$ cat config.mk
export PLATFORM = ihp-sg13g2
export DESIGN_NAME = alarm_ctrl
export DESIGN_NICKNAME = d
export VERILOG_FILES = /design/src/rtl/alarm_pkg.sv /design/src/rtl/alarm_eval.sv /design/src/rtl/alarm_ctrl.sv
export SDC_FILE = /design/constraint.sdc
export NUM_CORES = 1
export LEC_CHECK = 0
export ABC_CLOCK_PERIOD_IN_PS = 1100
export BUFFER_PORTS_ARGS = -buffer_cell sg13g2_buf_4
export CORE_UTILIZATION = 50
export DETAILED_ROUTE_END_ITERATION = 8
export PLACE_DENSITY = 0.79
export REMOVE_ABC_BUFFERS = 1
export SYNTH_ARGS = -nofsm -noshare
export SYNTH_HDL_FRONTEND = slang
export SYNTH_SLANG_ARGS = --single-unit
$ cat constraint.sdc
create_clock -name clk -period 1.1 [get_ports clk]
set_clock_uncertainty 0.1 [all_clocks]
set_input_delay 0.11 -clock clk [delete_from_list [all_inputs] [get_ports clk]]
set_output_delay 0.11 -clock clk [all_outputs]
set_load 0.01 [all_outputs]
$ cat src/rtl/alarm_pkg.sv
// Shared definitions for the three-sensor alarm controller: state encodings,
// event-counter width and debounce run length.
package alarm_pkg;

  typedef enum logic [2:0] {
    ST_DISARMED = 3'd0,
    ST_EXIT     = 3'd1,
    ST_ARMED    = 3'd2,
    ST_ENTRY    = 3'd3,
    ST_ALARM    = 3'd4
  } state_e;

  localparam int ALARM_CNT_W  = 8;
  localparam int DEBOUNCE_RUN = 3;

endpackage

$ cat src/rtl/alarm_eval.sv
// 2-of-3 majority vote over the synchronized sensor levels.
module alarm_eval (
  input  logic a,
  input  logic b,
  input  logic c,
  output logic trig
);

  assign trig = (a & b) | (a & c) | (b & c);

endmodule

$ cat src/rtl/alarm_ctrl.sv
// Alarm sequencer: sensor synchronizer, majority trigger, arm/exit/entry/siren FSM
// and saturating alarm counter. Define ALARM_CTRL_DEBOUNCE_EN to require a 3-cycle trigger run.
//
// state     | meaning
// DISARMED  | idle, sensors ignored, waiting for arm
// EXIT      | exit delay after arming, sensors ignored
// ARMED     | watching for a qualified trigger
// ENTRY     | grace period before the siren
// ALARM     | siren on for SIREN_CYCLES, then re-arm
module alarm_ctrl
  import alarm_pkg::*;
#(
  parameter int EXIT_CYCLES  = 8,
  parameter int ENTRY_CYCLES = 4,
  parameter int SIREN_CYCLES = 16,
  parameter int CNT_W        = 8
) (
  input  logic                   clk,
  input  logic                   rst_n,
  input  logic                   sens_a,
  input  logic                   sens_b,
  input  logic                   sens_c,
  input  logic                   arm,
  input  logic                   disarm,
  output logic                   siren,
  output logic                   armed,
  output logic [2:0]             state_o,
  output logic [ALARM_CNT_W-1:0] alarm_cnt
);

  localparam logic [CNT_W-1:0] EXIT_LOAD  = CNT_W'(EXIT_CYCLES - 1);
  localparam logic [CNT_W-1:0] ENTRY_LOAD = CNT_W'(ENTRY_CYCLES - 1);
  localparam logic [CNT_W-1:0] SIREN_LOAD = CNT_W'(SIREN_CYCLES - 1);

  logic [2:0]             sync1_q, sync2_q;
  logic                   trig, trig_qual;
  state_e                 state_q, state_d;
  logic [CNT_W-1:0]       cnt_q, cnt_d;
  logic [ALARM_CNT_W-1:0] alarm_cnt_q, alarm_cnt_d;
  logic                   siren_q, armed_q;

  always_ff @(posedge clk or negedge rst_n) begin
    if (!rst_n) begin
      sync1_q <= '0;
      sync2_q <= '0;
    end else begin
      sync1_q <= {sens_c, sens_b, sens_a};
      sync2_q <= sync1_q;
    end
  end

  alarm_eval u_eval (
    .a    (sync2_q[0]),
    .b    (sync2_q[1]),
    .c    (sync2_q[2]),
    .trig (trig)
  );

`ifdef ALARM_CTRL_DEBOUNCE_EN
  localparam logic [1:0] RUN_MAX = 2'(DEBOUNCE_RUN - 1);
  logic [1:0] run_q;

  // run_q saturates once the trigger has been high on the two previous cycles
  always_ff @(posedge clk or negedge rst_n) begin
    if (!rst_n)               run_q <= '0;
    else if (!trig)           run_q <= '0;
    else if (run_q != RUN_MAX) run_q <= run_q + 2'd1;
  end

  assign trig_qual = trig && (run_q == RUN_MAX);
`else
  assign trig_qual = trig;
`endif

  always_comb begin
    state_d     = state_q;
    cnt_d       = cnt_q;
    alarm_cnt_d = alarm_cnt_q;
    if (disarm) begin
      state_d = ST_DISARMED;
      cnt_d   = '0;
    end else begin
      case (state_q)
        ST_DISARMED: begin
          if (arm) begin
            state_d = ST_EXIT;
            cnt_d   = EXIT_LOAD;
          end
        end
        ST_EXIT: begin
          if (cnt_q == '0) state_d = ST_ARMED;
          else             cnt_d   = cnt_q - CNT_W'(1);
        end
        ST_ARMED: begin
          if (trig_qual) begin
            state_d = ST_ENTRY;
            cnt_d   = ENTRY_LOAD;
          end
        end
        ST_ENTRY: begin
          if (cnt_q == '0) begin
            state_d = ST_ALARM;
            cnt_d   = SIREN_LOAD;
            if (alarm_cnt_q != '1) alarm_cnt_d = alarm_cnt_q + ALARM_CNT_W'(1);
          end else begin
            cnt_d = cnt_q - CNT_W'(1);
          end
        end
        ST_ALARM: begin
          if (cnt_q == '0) state_d = ST_ARMED;
          else             cnt_d   = cnt_q - CNT_W'(1);
        end
        default: begin
          state_d = ST_DISARMED;
          cnt_d   = '0;
        end
      endcase
    end
  end

  // siren/armed are registered from the next state so they line up with state_o
  always_ff @(posedge clk or negedge rst_n) begin
    if (!rst_n) begin
      state_q     <= ST_DISARMED;
      cnt_q       <= '0;
      alarm_cnt_q <= '0;
      siren_q     <= 1'b0;
      armed_q     <= 1'b0;
    end else begin
      state_q     <= state_d;
      cnt_q       <= cnt_d;
      alarm_cnt_q <= alarm_cnt_d;
      siren_q     <= (state_d == ST_ALARM);
      armed_q     <= (state_d != ST_DISARMED);
    end
  end

  assign siren     = siren_q;
  assign armed     = armed_q;
  assign state_o   = state_q;
  assign alarm_cnt = alarm_cnt_q;

endmodule

== Word-level counts from Yosys, hierarchy flattened ==
Index checks and enable logic that the tools add are counted.
Word-level totals
  logic and storage cells: 42
  bits in registers: 27
  output and inout bits: 13
  bits of input ports: 7
Operators by class
  bitwise logic cells: 6
  reduce and logical (&&, ||, !) cells: 6
  multiplexer cells: 12
  $add $sub $neg: 2
  eq/ne operators: 9
Operators with widths (count)
  $mux W8: 5
  $pmux W8 S4: 1
  $mux W3: 5
  $pmux W3 S4: 1
  $ne A3 B3 Y1 const B: 3
  $add A8 B1 Y8 const B: 1
  $logic_not A8 Y1: 1
  $ne A8 B8 Y1 const B: 1
  $sub A8 B1 Y8 const B: 1
  $eq A3 B2 Y1 const B: 2
  $eq A3 B3 Y1 const B: 2
  $reduce_and A4 Y1: 1
  $and A1 B1 Y1: 3
  $eq A3 B1 Y1 const B: 1
  $logic_not A3 Y1: 1
  $reduce_and A3 Y1: 1
  $reduce_bool A3 Y1: 1
  $or A1 B1 Y1: 2
  $reduce_or A2 Y1: 1
  $not A1 Y1: 1

== Logic depth before layout (Yosys ltp) ==
Gate-level depths: netlist of the first run.
  depth in word-level cells: 7
  mapped depth: 7
  depth with buffers taken out: 5

== Hierarchy ==
Synthesis of the first run repeated with hierarchy kept, for this count alone.
Unflattened totals
  cells, all modules: 135
  area, all modules: 2349.5 µm²
By module, submodules not included
  alarm_ctrl: seq. area each 1273.7 µm², area an instance 2320.5 µm², instances 1, cells an instance 132
  alarm_eval: seq. area each 0.0 µm², area an instance 29.0 µm², instances 1, cells an instance 3

== Worst setup path before layout of the first run ==
Ideal clock, no wire load.
  path type: register to register
  start point: reg state_q[0] (netlist: state_o[0])
  end point: reg cnt_q[2]
  stages on the path, launching flop included: 8
  setup time: 0.117 ns
  data required time: 0.883 ns
  data arrival time: 0.942 ns
  setup slack: -0.059 ns
  clock period less this slack: 1.159 ns
  path buffers: 2
  cells stage by stage: dfrbpq_1 -> buf_16 -> xor2_1 -> nand4_1 -> o21ai_1 -> buf_8 -> a21o_2 -> a21o_1
Between the ends
  longest elaborated chain between the ends: 4
  elaborated cells on any way between the ends: 12
  those cells by class: eq/ne (7); mux (2); reduce/logical (3)
Ends and longest elaborated chain
  start, declared: line alarm_ctrl.sv:37  | state_e state_q, state_d;
  start signal, assigned: line alarm_ctrl.sv:130  | state_q <= state_d;
  $eq A3 B3 Y1 or $eq A3 B1 Y1 (tied branches): line alarm_ctrl.sv:83  | case (state_q)
  $reduce_or A2 Y1 (no line)
  $pmux W8 S4 or $ne A3 B3 Y1 (tied branches)
  $mux W8 or $reduce_and A3 Y1 (tied branches)
  end signal, assigned: line alarm_ctrl.sv:131  | cnt_q <= cnt_d;
  end, declared: line alarm_ctrl.sv:38  | logic [CNT_W-1:0] cnt_q, cnt_d;
Several ways; a longest one is shown, not always the timed one.
A chain may end at the register's enable or synchronous reset.

== Worst setup path in the final report of the first run ==
  start point: reg state_q[0] (netlist: state_o[0])
  end point: reg cnt_q[5]
Same word-level chain as after synthesis.

==> results of run 1 <==
-- power groups by stage --
stage | Clock (µW) | Sequential, µW | Combinational (µW)
2_1_floorplan | 0 | 1530 | 336
6_report | 294 | 1480 | 833
5_1_grt | 348 | 1480 | 906
4_1_cts | 298 | 1470 | 776
3_5_place_dp | 0 | 1490 | 721
3_3_place_gp | 0 | 1490 | 692
-- state kept, by name, indices dropped and copies added, names as in the netlist --
| register | flops |
|---|---|
| sync2_q | 3 |
| sync1_q | 3 |
| alarm_cnt | 8 |
| cnt_q | 8 |
| siren | 1 |
| state_o | 2 |
| armed | 1 |
-- kinds of logic after synthesis --
logic type | Yosys count | share of synthesized area [%]
DFF | 26 | 54.0
buffers and inverters | 12 | 6.23
AOI/OAI and AO/OA | 30 | 12.5
and+or+nand+nor | 55 | 23.6
xor gates and xnor gates | 6 | 3.69
-- layer usage --
layer   GRT usage, %  vias up  wire length [µm]
Metal1             -      618                 -
Metal2          17.3      559              2470
Metal3          8.22       67              1680
Metal4         0.182        0               316
Metal5             0        -                 0
-- through the flow --
stage	TNS [ns]	std cells	total power, µW	utilization (%)
finish	-0.668	198	2600	69.9
global route	-1.57	198	2730	69.9
CTS	-0.383	199	2550	69.2
detailed placement	-0.265	182	2210	64.7
global placement	-0.0476	182	2180	64.7
floorplan	-1.09	124	1870	-
-- what timing repair did --
action / 4_1_cts / 5_1_grt
resized for setup: 9 / 6
setup buffers: 5 / 2
pin swaps: 10 / 10
endpoints found under the setup margin: 14 / 17
gates cloned: 0 / 0
hold buffers: 5 / 1
endpoints found under the hold margin: 8 / 1
-- critical path: stages, from the launching register on --
cell and delay [ns]:
dfrbpq_1 0.23, xor2_1 0.17, nand4_1 0.18, o21ai_1 0.11
buf_2 0.15, nand2b_2 0.11, o21ai_1 0.06
-- worst min-delay path by stage --
stage,endpoint,depth (start not counted),slack (ns)
floorplan,sync1_q[0],0,0.04
global placement,sync2_q[2],0,0.09
detailed placement,sync2_q[0],0,0.08
CTS,cnt_q[2],3,0.02
global route,armed,3,0.04
finish,armed,3,0.05
-- cell type report --
class / count / area, µm²
Clock buffer: 5 / 45.4
Clock inverter: 2 / 10.9
Fill cell: 209 / 1320
Inverter: 7 / 38.1
Multi-Input combinational cell: 91 / 954
Sequential cell: 26 / 1280
Timing Repair Buffer: 67 / 729
-- cell usage in the layout, fill, tap and decap left out, types with 3 or more instances in the layout --
cell type	netlist	layout
and2_1	5	4
a21oi_1	10	10
nand3_1	6	6
buf_1	1	33
nor4_2	3	3
o21ai_1	12	12
buf_2	1	11
nor2_1	6	6
nand4_1	7	7
buf_4	0	20
dfrbpq_2	0	5
nand2_1	7	5
a22oi_1	5	5
dlygate4sd3_1	0	6
nor3_1	4	3
dfrbpq_1	26	21
inv_1	7	9
nand2b_1	5	5
xnor2_1	5	5
==> qor.yml, run 1 <==
synth_top_cell_by_area: "dfrbpq_1"
grt_pass1_vias: 1191
ys_warn_count: 1
start_util_pct: 53.9
route.detailed.drc: 0
layout-drive-gt1-share_pct: 25.3
root_buffer: "buf_2"
switchingPower_uw: 660
drtPass1Iterations: 4
drv_fanout: 0
vdd_drop_max_v: 0.00794
maxSlewHeadroom_pct: 89.5
dr.first_iter.drc_count: 160
power_frac_seq_pct: 56.7
critPathRequiredTime_ns: 1.09
pre_cts_ws_ns: -0.0616
outcome: "complete, but fails checks"
insertedDiodeCount: 0
r2r-start: "state_o[0]"
grt_usage_pct: 6.11
hold_viol_final: 0
clkSinkCount: 26
ff2ff_path_depth: 6
cts_tree: "built"
crit_start: "state_o[0]"
final_net_count: 205
p_comb_share_pct: 32.0
whs_ns: 0.0498
place.gp.congestion: 0.493
hold_start: "arm"
finalCritPeriodShare_pct: 111
hold_class: "input port to flop"
ys_seq_area_share_pct: 54.0
synth_cells: 129
htree_levels: 2
pwr-share-clk_pct: 11.3
fin_area_um2: 3060
area_growth_pct: 29.8
drv_cap: 0
taps: 0
fin_ws_ns: -0.120
cts_buffer_depth: 2
violations: "negative setup slack"
antenna_found_initial: 0
die_h_um: 104
rsz0062_at_grt: "yes"
fp.dieArea_um2: 10800
power.density_nw_per_um2: 850
grt_pass1_wl_um: 7160
worstSetupStartpointType: "flop"
fmaxAchievable_ghz: 0.820
endpoint_kind: "flop"
io_pins: 20
overflow: 0
yosys.area.top_type_share_pct: 54.0
swShare_pct: 25.3
grt_max_degree: 9
power_leakage_uw: 0.103
synth_commonest_cells: "26 x dfrbpq_1, 12 x o21ai_1, 10 x a21oi_1"
setup_violations: 12
post-route-min-period_ns: 1.22
rows: 17
cts_inserted_buffers: 5
synth.area.top_cells: "dfrbpq_1 54%, o21ai_1 4.6%, a21oi_1 3.8%"
power.internal_uw: 1940
r2r_setup_slack_ns: -0.12
place_area_um2: 2830
clock_latency_ns: 0.21
synth_cell_types: 30
crit_path_max_fanout: 5
die_w_um: 104
worstSetupPathType: "flop to flop"
syn_avg_cell_area_um2: 18.3
r2r_end: "cnt_q[5]"
port_buffers: 19
synth-seq-cells: 26
drv_slew: 0
crit_arrival_ns: 1.21
via_per_inst: 6.28
final_antenna_net_count: 0
coreArea_um2: 4380
dp_hpwl_um: 3350
cts.clk_slew.worst_paths_ns: 0.08
wl_per_cell_um: 22.5
endpoint: "cnt_q[5]"
synth.most_common_cell: "dfrbpq_1"
synth-main-ff-cell: "dfrbpq_1"
netlist_area_um2: 2360
worstMarginPinSlew_ns: 0.263
dr_total_vias: 1244
drt-total-wl_um: 4460
(Power assumes the default switching activity.)
==> run 2: changes to the inputs <==
--- a/config.mk
+++ b/config.mk
@@ -5,11 +5,11 @@
 export SDC_FILE = /design/constraint.sdc
 export NUM_CORES = 1
 export LEC_CHECK = 0
-export ABC_CLOCK_PERIOD_IN_PS = 1100
+export ABC_CLOCK_PERIOD_IN_PS = 1430
 export BUFFER_PORTS_ARGS = -buffer_cell sg13g2_buf_4
-export CORE_UTILIZATION = 50
+export CORE_UTILIZATION = 59
 export DETAILED_ROUTE_END_ITERATION = 8
-export PLACE_DENSITY = 0.79
+export PLACE_DENSITY = 0.87
 export REMOVE_ABC_BUFFERS = 1
 export SYNTH_ARGS = -nofsm -noshare
 export SYNTH_HDL_FRONTEND = slang
==> constraint.sdc (replaced) <==
create_clock -name clk -period 1.43 [get_ports clk]
set_clock_uncertainty 0.1 [all_clocks]
set_input_delay 0.143 -clock clk [delete_from_list [all_inputs] [get_ports clk]]
set_output_delay 0.143 -clock clk [all_outputs]
set_load 0.01 [all_outputs]
==> qor.yml, run 2 (synthesized netlist as in run 1, its figures left out) <==
crit_arrival_ns: 1.29  # was 1.21 ns
clkSinkCount: 26  # unchanged
fin_setup_tns_ns: 0  # was -0.668 ns
start_util_pct: 62.0  # was 53.9%
antenna_found_initial: 0  # unchanged
finalCritPeriodShare_pct: 90.6  # was 111%
outcome: "finished clean"  # was complete, but fails checks
port_buffers: 19  # unchanged
cts_buffer_depth: 2  # unchanged
power.density_nw_per_um2: 658  # was 850 nW/µm²
cts_tree: "built"  # unchanged
drt-metal2-wl_um: 2260  # was 2470 µm
dr_total_vias: 1046  # was 1244
dp_hpwl_um: 2930  # was 3350 µm
via_per_inst: 6.26  # was 6.28
grt_max_degree: 9  # unchanged
hold_start: "disarm"  # was arm
root_buffer: "buf_2"  # unchanged
r2r_setup_slack_ns: 0.13  # was -0.12 ns
hold_viol_final: 0  # unchanged
cts_resized: 0  # was 9
cts.clk_slew.worst_paths_ns: 0.07  # was 0.08 ns
setup_violations: 0  # was 12
area_growth_pct: 16.9  # was 29.8%
endpoint_kind: "flop"  # unchanged
drtPass1Iterations: 4  # unchanged
maxSlewHeadroom_pct: 90.8  # was 89.5%
layout_common_cells: "26 x dfrbpq_1, 20 x buf_4, 12 x o21ai_1, 11 x buf_1, 10 x a21oi_1"  # was 33 x buf_1, 21 x dfrbpq_1, 20 x buf_4, 12 x o21ai_1, 11 x buf_2
final_antenna_net_count: 0  # unchanged
r2r_end: "cnt_q[2]"  # was cnt_q[5]
wl_metal3_um: 1550  # was 1680 µm
seq_area_um2: 1270  # was 1280 µm²
place.gp.congestion: 0.476  # was 0.493
grt_pass1_vias: 1084  # was 1191
insertedDiodeCount: 0  # unchanged
crit_path_max_fanout: 8  # was 5
dr.first_iter.drc_count: 118  # was 160
coreArea_um2: 3800  # was 4380 µm²
p_total_uw: 1820  # was 2600 µW
taps: 0  # unchanged
final_net_count: 174  # was 205
fp.dieArea_um2: 9650  # was 10800 µm²
htree_levels: 2  # unchanged
layout_commonest_cell: "dfrbpq_1"  # was buf_1
whs_ns: 0.0420  # was 0.0498 ns
drt-total-wl_um: 3960  # was 4460 µm
drv_slew: 0  # unchanged
clock_latency_ns: 0.21  # about the same
power_leakage_uw: 0.0859  # was 0.103 µW
ff2ff_path_depth: 6  # unchanged
layout-drive-gt1-share_pct: 19.8  # was 25.3%
rows: 16  # was 17
drv_cap: 0  # unchanged
num-fill-cells: 162  # was 209
overflow: 0  # unchanged
rsz0062_at_grt: "no"  # was yes
holdPathEnd: "state_o[0]"  # was armed
route.detailed.drc: 0  # unchanged
worstMarginPinSlew_ns: 0.231  # was 0.263 ns
cts_inserted_buffers: 5  # unchanged
drv_fanout: 0  # unchanged
grt_usage_pct: 6.27  # was 6.11%
worstSetupPathType: "flop to flop"  # unchanged
wl_metal4_um: 153  # was 316 µm
hold_class: "input port to flop"  # unchanged
die_w_um: 98.2  # was 104 µm
fmaxAchievable_ghz: 0.772  # was 0.820 GHz
r2r-start: "siren"  # was state_o[0]
io_pins: 20  # unchanged
wl_per_cell_um: 23.7  # was 22.5 µm
utilization_pct: 72.5  # was 69.9%
multi_input_area_um2: 938  # was 954 µm²
worstSetupStartpointType: "flop"  # unchanged
die_h_um: 98.2  # was 104 µm
vdd_drop_max_v: 0.00520  # was 0.00794 V
post-route-min-period_ns: 1.30  # was 1.22 ns
grt_pass1_wl_um: 6590  # was 7160 µm
holdPathStages: 3  # unchanged
critPathRequiredTime_ns: 1.43  # was 1.09 ns
-- run 2: worst max path at each step --
| stage | start | to | slack (ns) | depth (start not counted) |
|---|---|---|---|---|
| 4_1_cts | siren | cnt_q[5] | 0.06 | 6 |
| 3_5_place_dp | siren | cnt_q[5] | 0.09 | 6 |
| 6_report | siren | cnt_q[2] | 0.13 | 6 |
| 2_1_floorplan | siren | cnt_q[6] | 0.21 | 5 |
| 5_1_grt | siren | cnt_q[5] | 0.004 | 6 |
| 3_3_place_gp | siren | alarm_cnt[6] | 0.18 | 5 |
-- run 2: critical path, stage by stage, from the launching register on --
cell      delay, ns
dfrbpq_1       0.29
xor2_1         0.19
nand4_1        0.19
o21ai_1        0.09
buf_1          0.13
a21o_2         0.09
a21o_1         0.10
-- run 2: where the power goes --
group	switching, µW	total, µW	internal, µW
logic	231	429	198
registers	78.2	1170	1090
clock network	144	218	74.4
total	453	1820	1360
-- run 2: cell type report --
class | count | share of cell area, %
Clock buffer | 5 | 1.64
Multi-Input combinational cell | 91 | 34.0
Timing Repair Buffer | 36 | 16.4
Sequential cell | 26 | 46.2
Inverter | 7 | 1.38
Clock inverter | 2 | 0.395
-- run 2: timing repair --
action                     in CTS  in global routing
setup endpoints to repair       0                  5
setup buffers                   0                  2
hold buffers                    4                  1
hold endpoints to repair        5                  1
-- run 2: through the flow --
stage | area (µm²) | setup WS [ns] | cells
finish | 2760 | 0.134 | 167
global route | 2760 | 0.00429 | 167
CTS | 2720 | 0.0587 | 164
detailed placement | 2600 | 0.0900 | 153
global placement | 2600 | 0.182 | 153
floorplan | 2250 | 0.211 | 124
-- run 2: layer usage --
layer	part of all wire, %	vias to the layer above	global-route usage [%]
Metal5	0	-	0
Metal4	3.9	0	0
Metal3	39	33	8.78
Metal2	57	463	17.4
Metal1	-	550	-
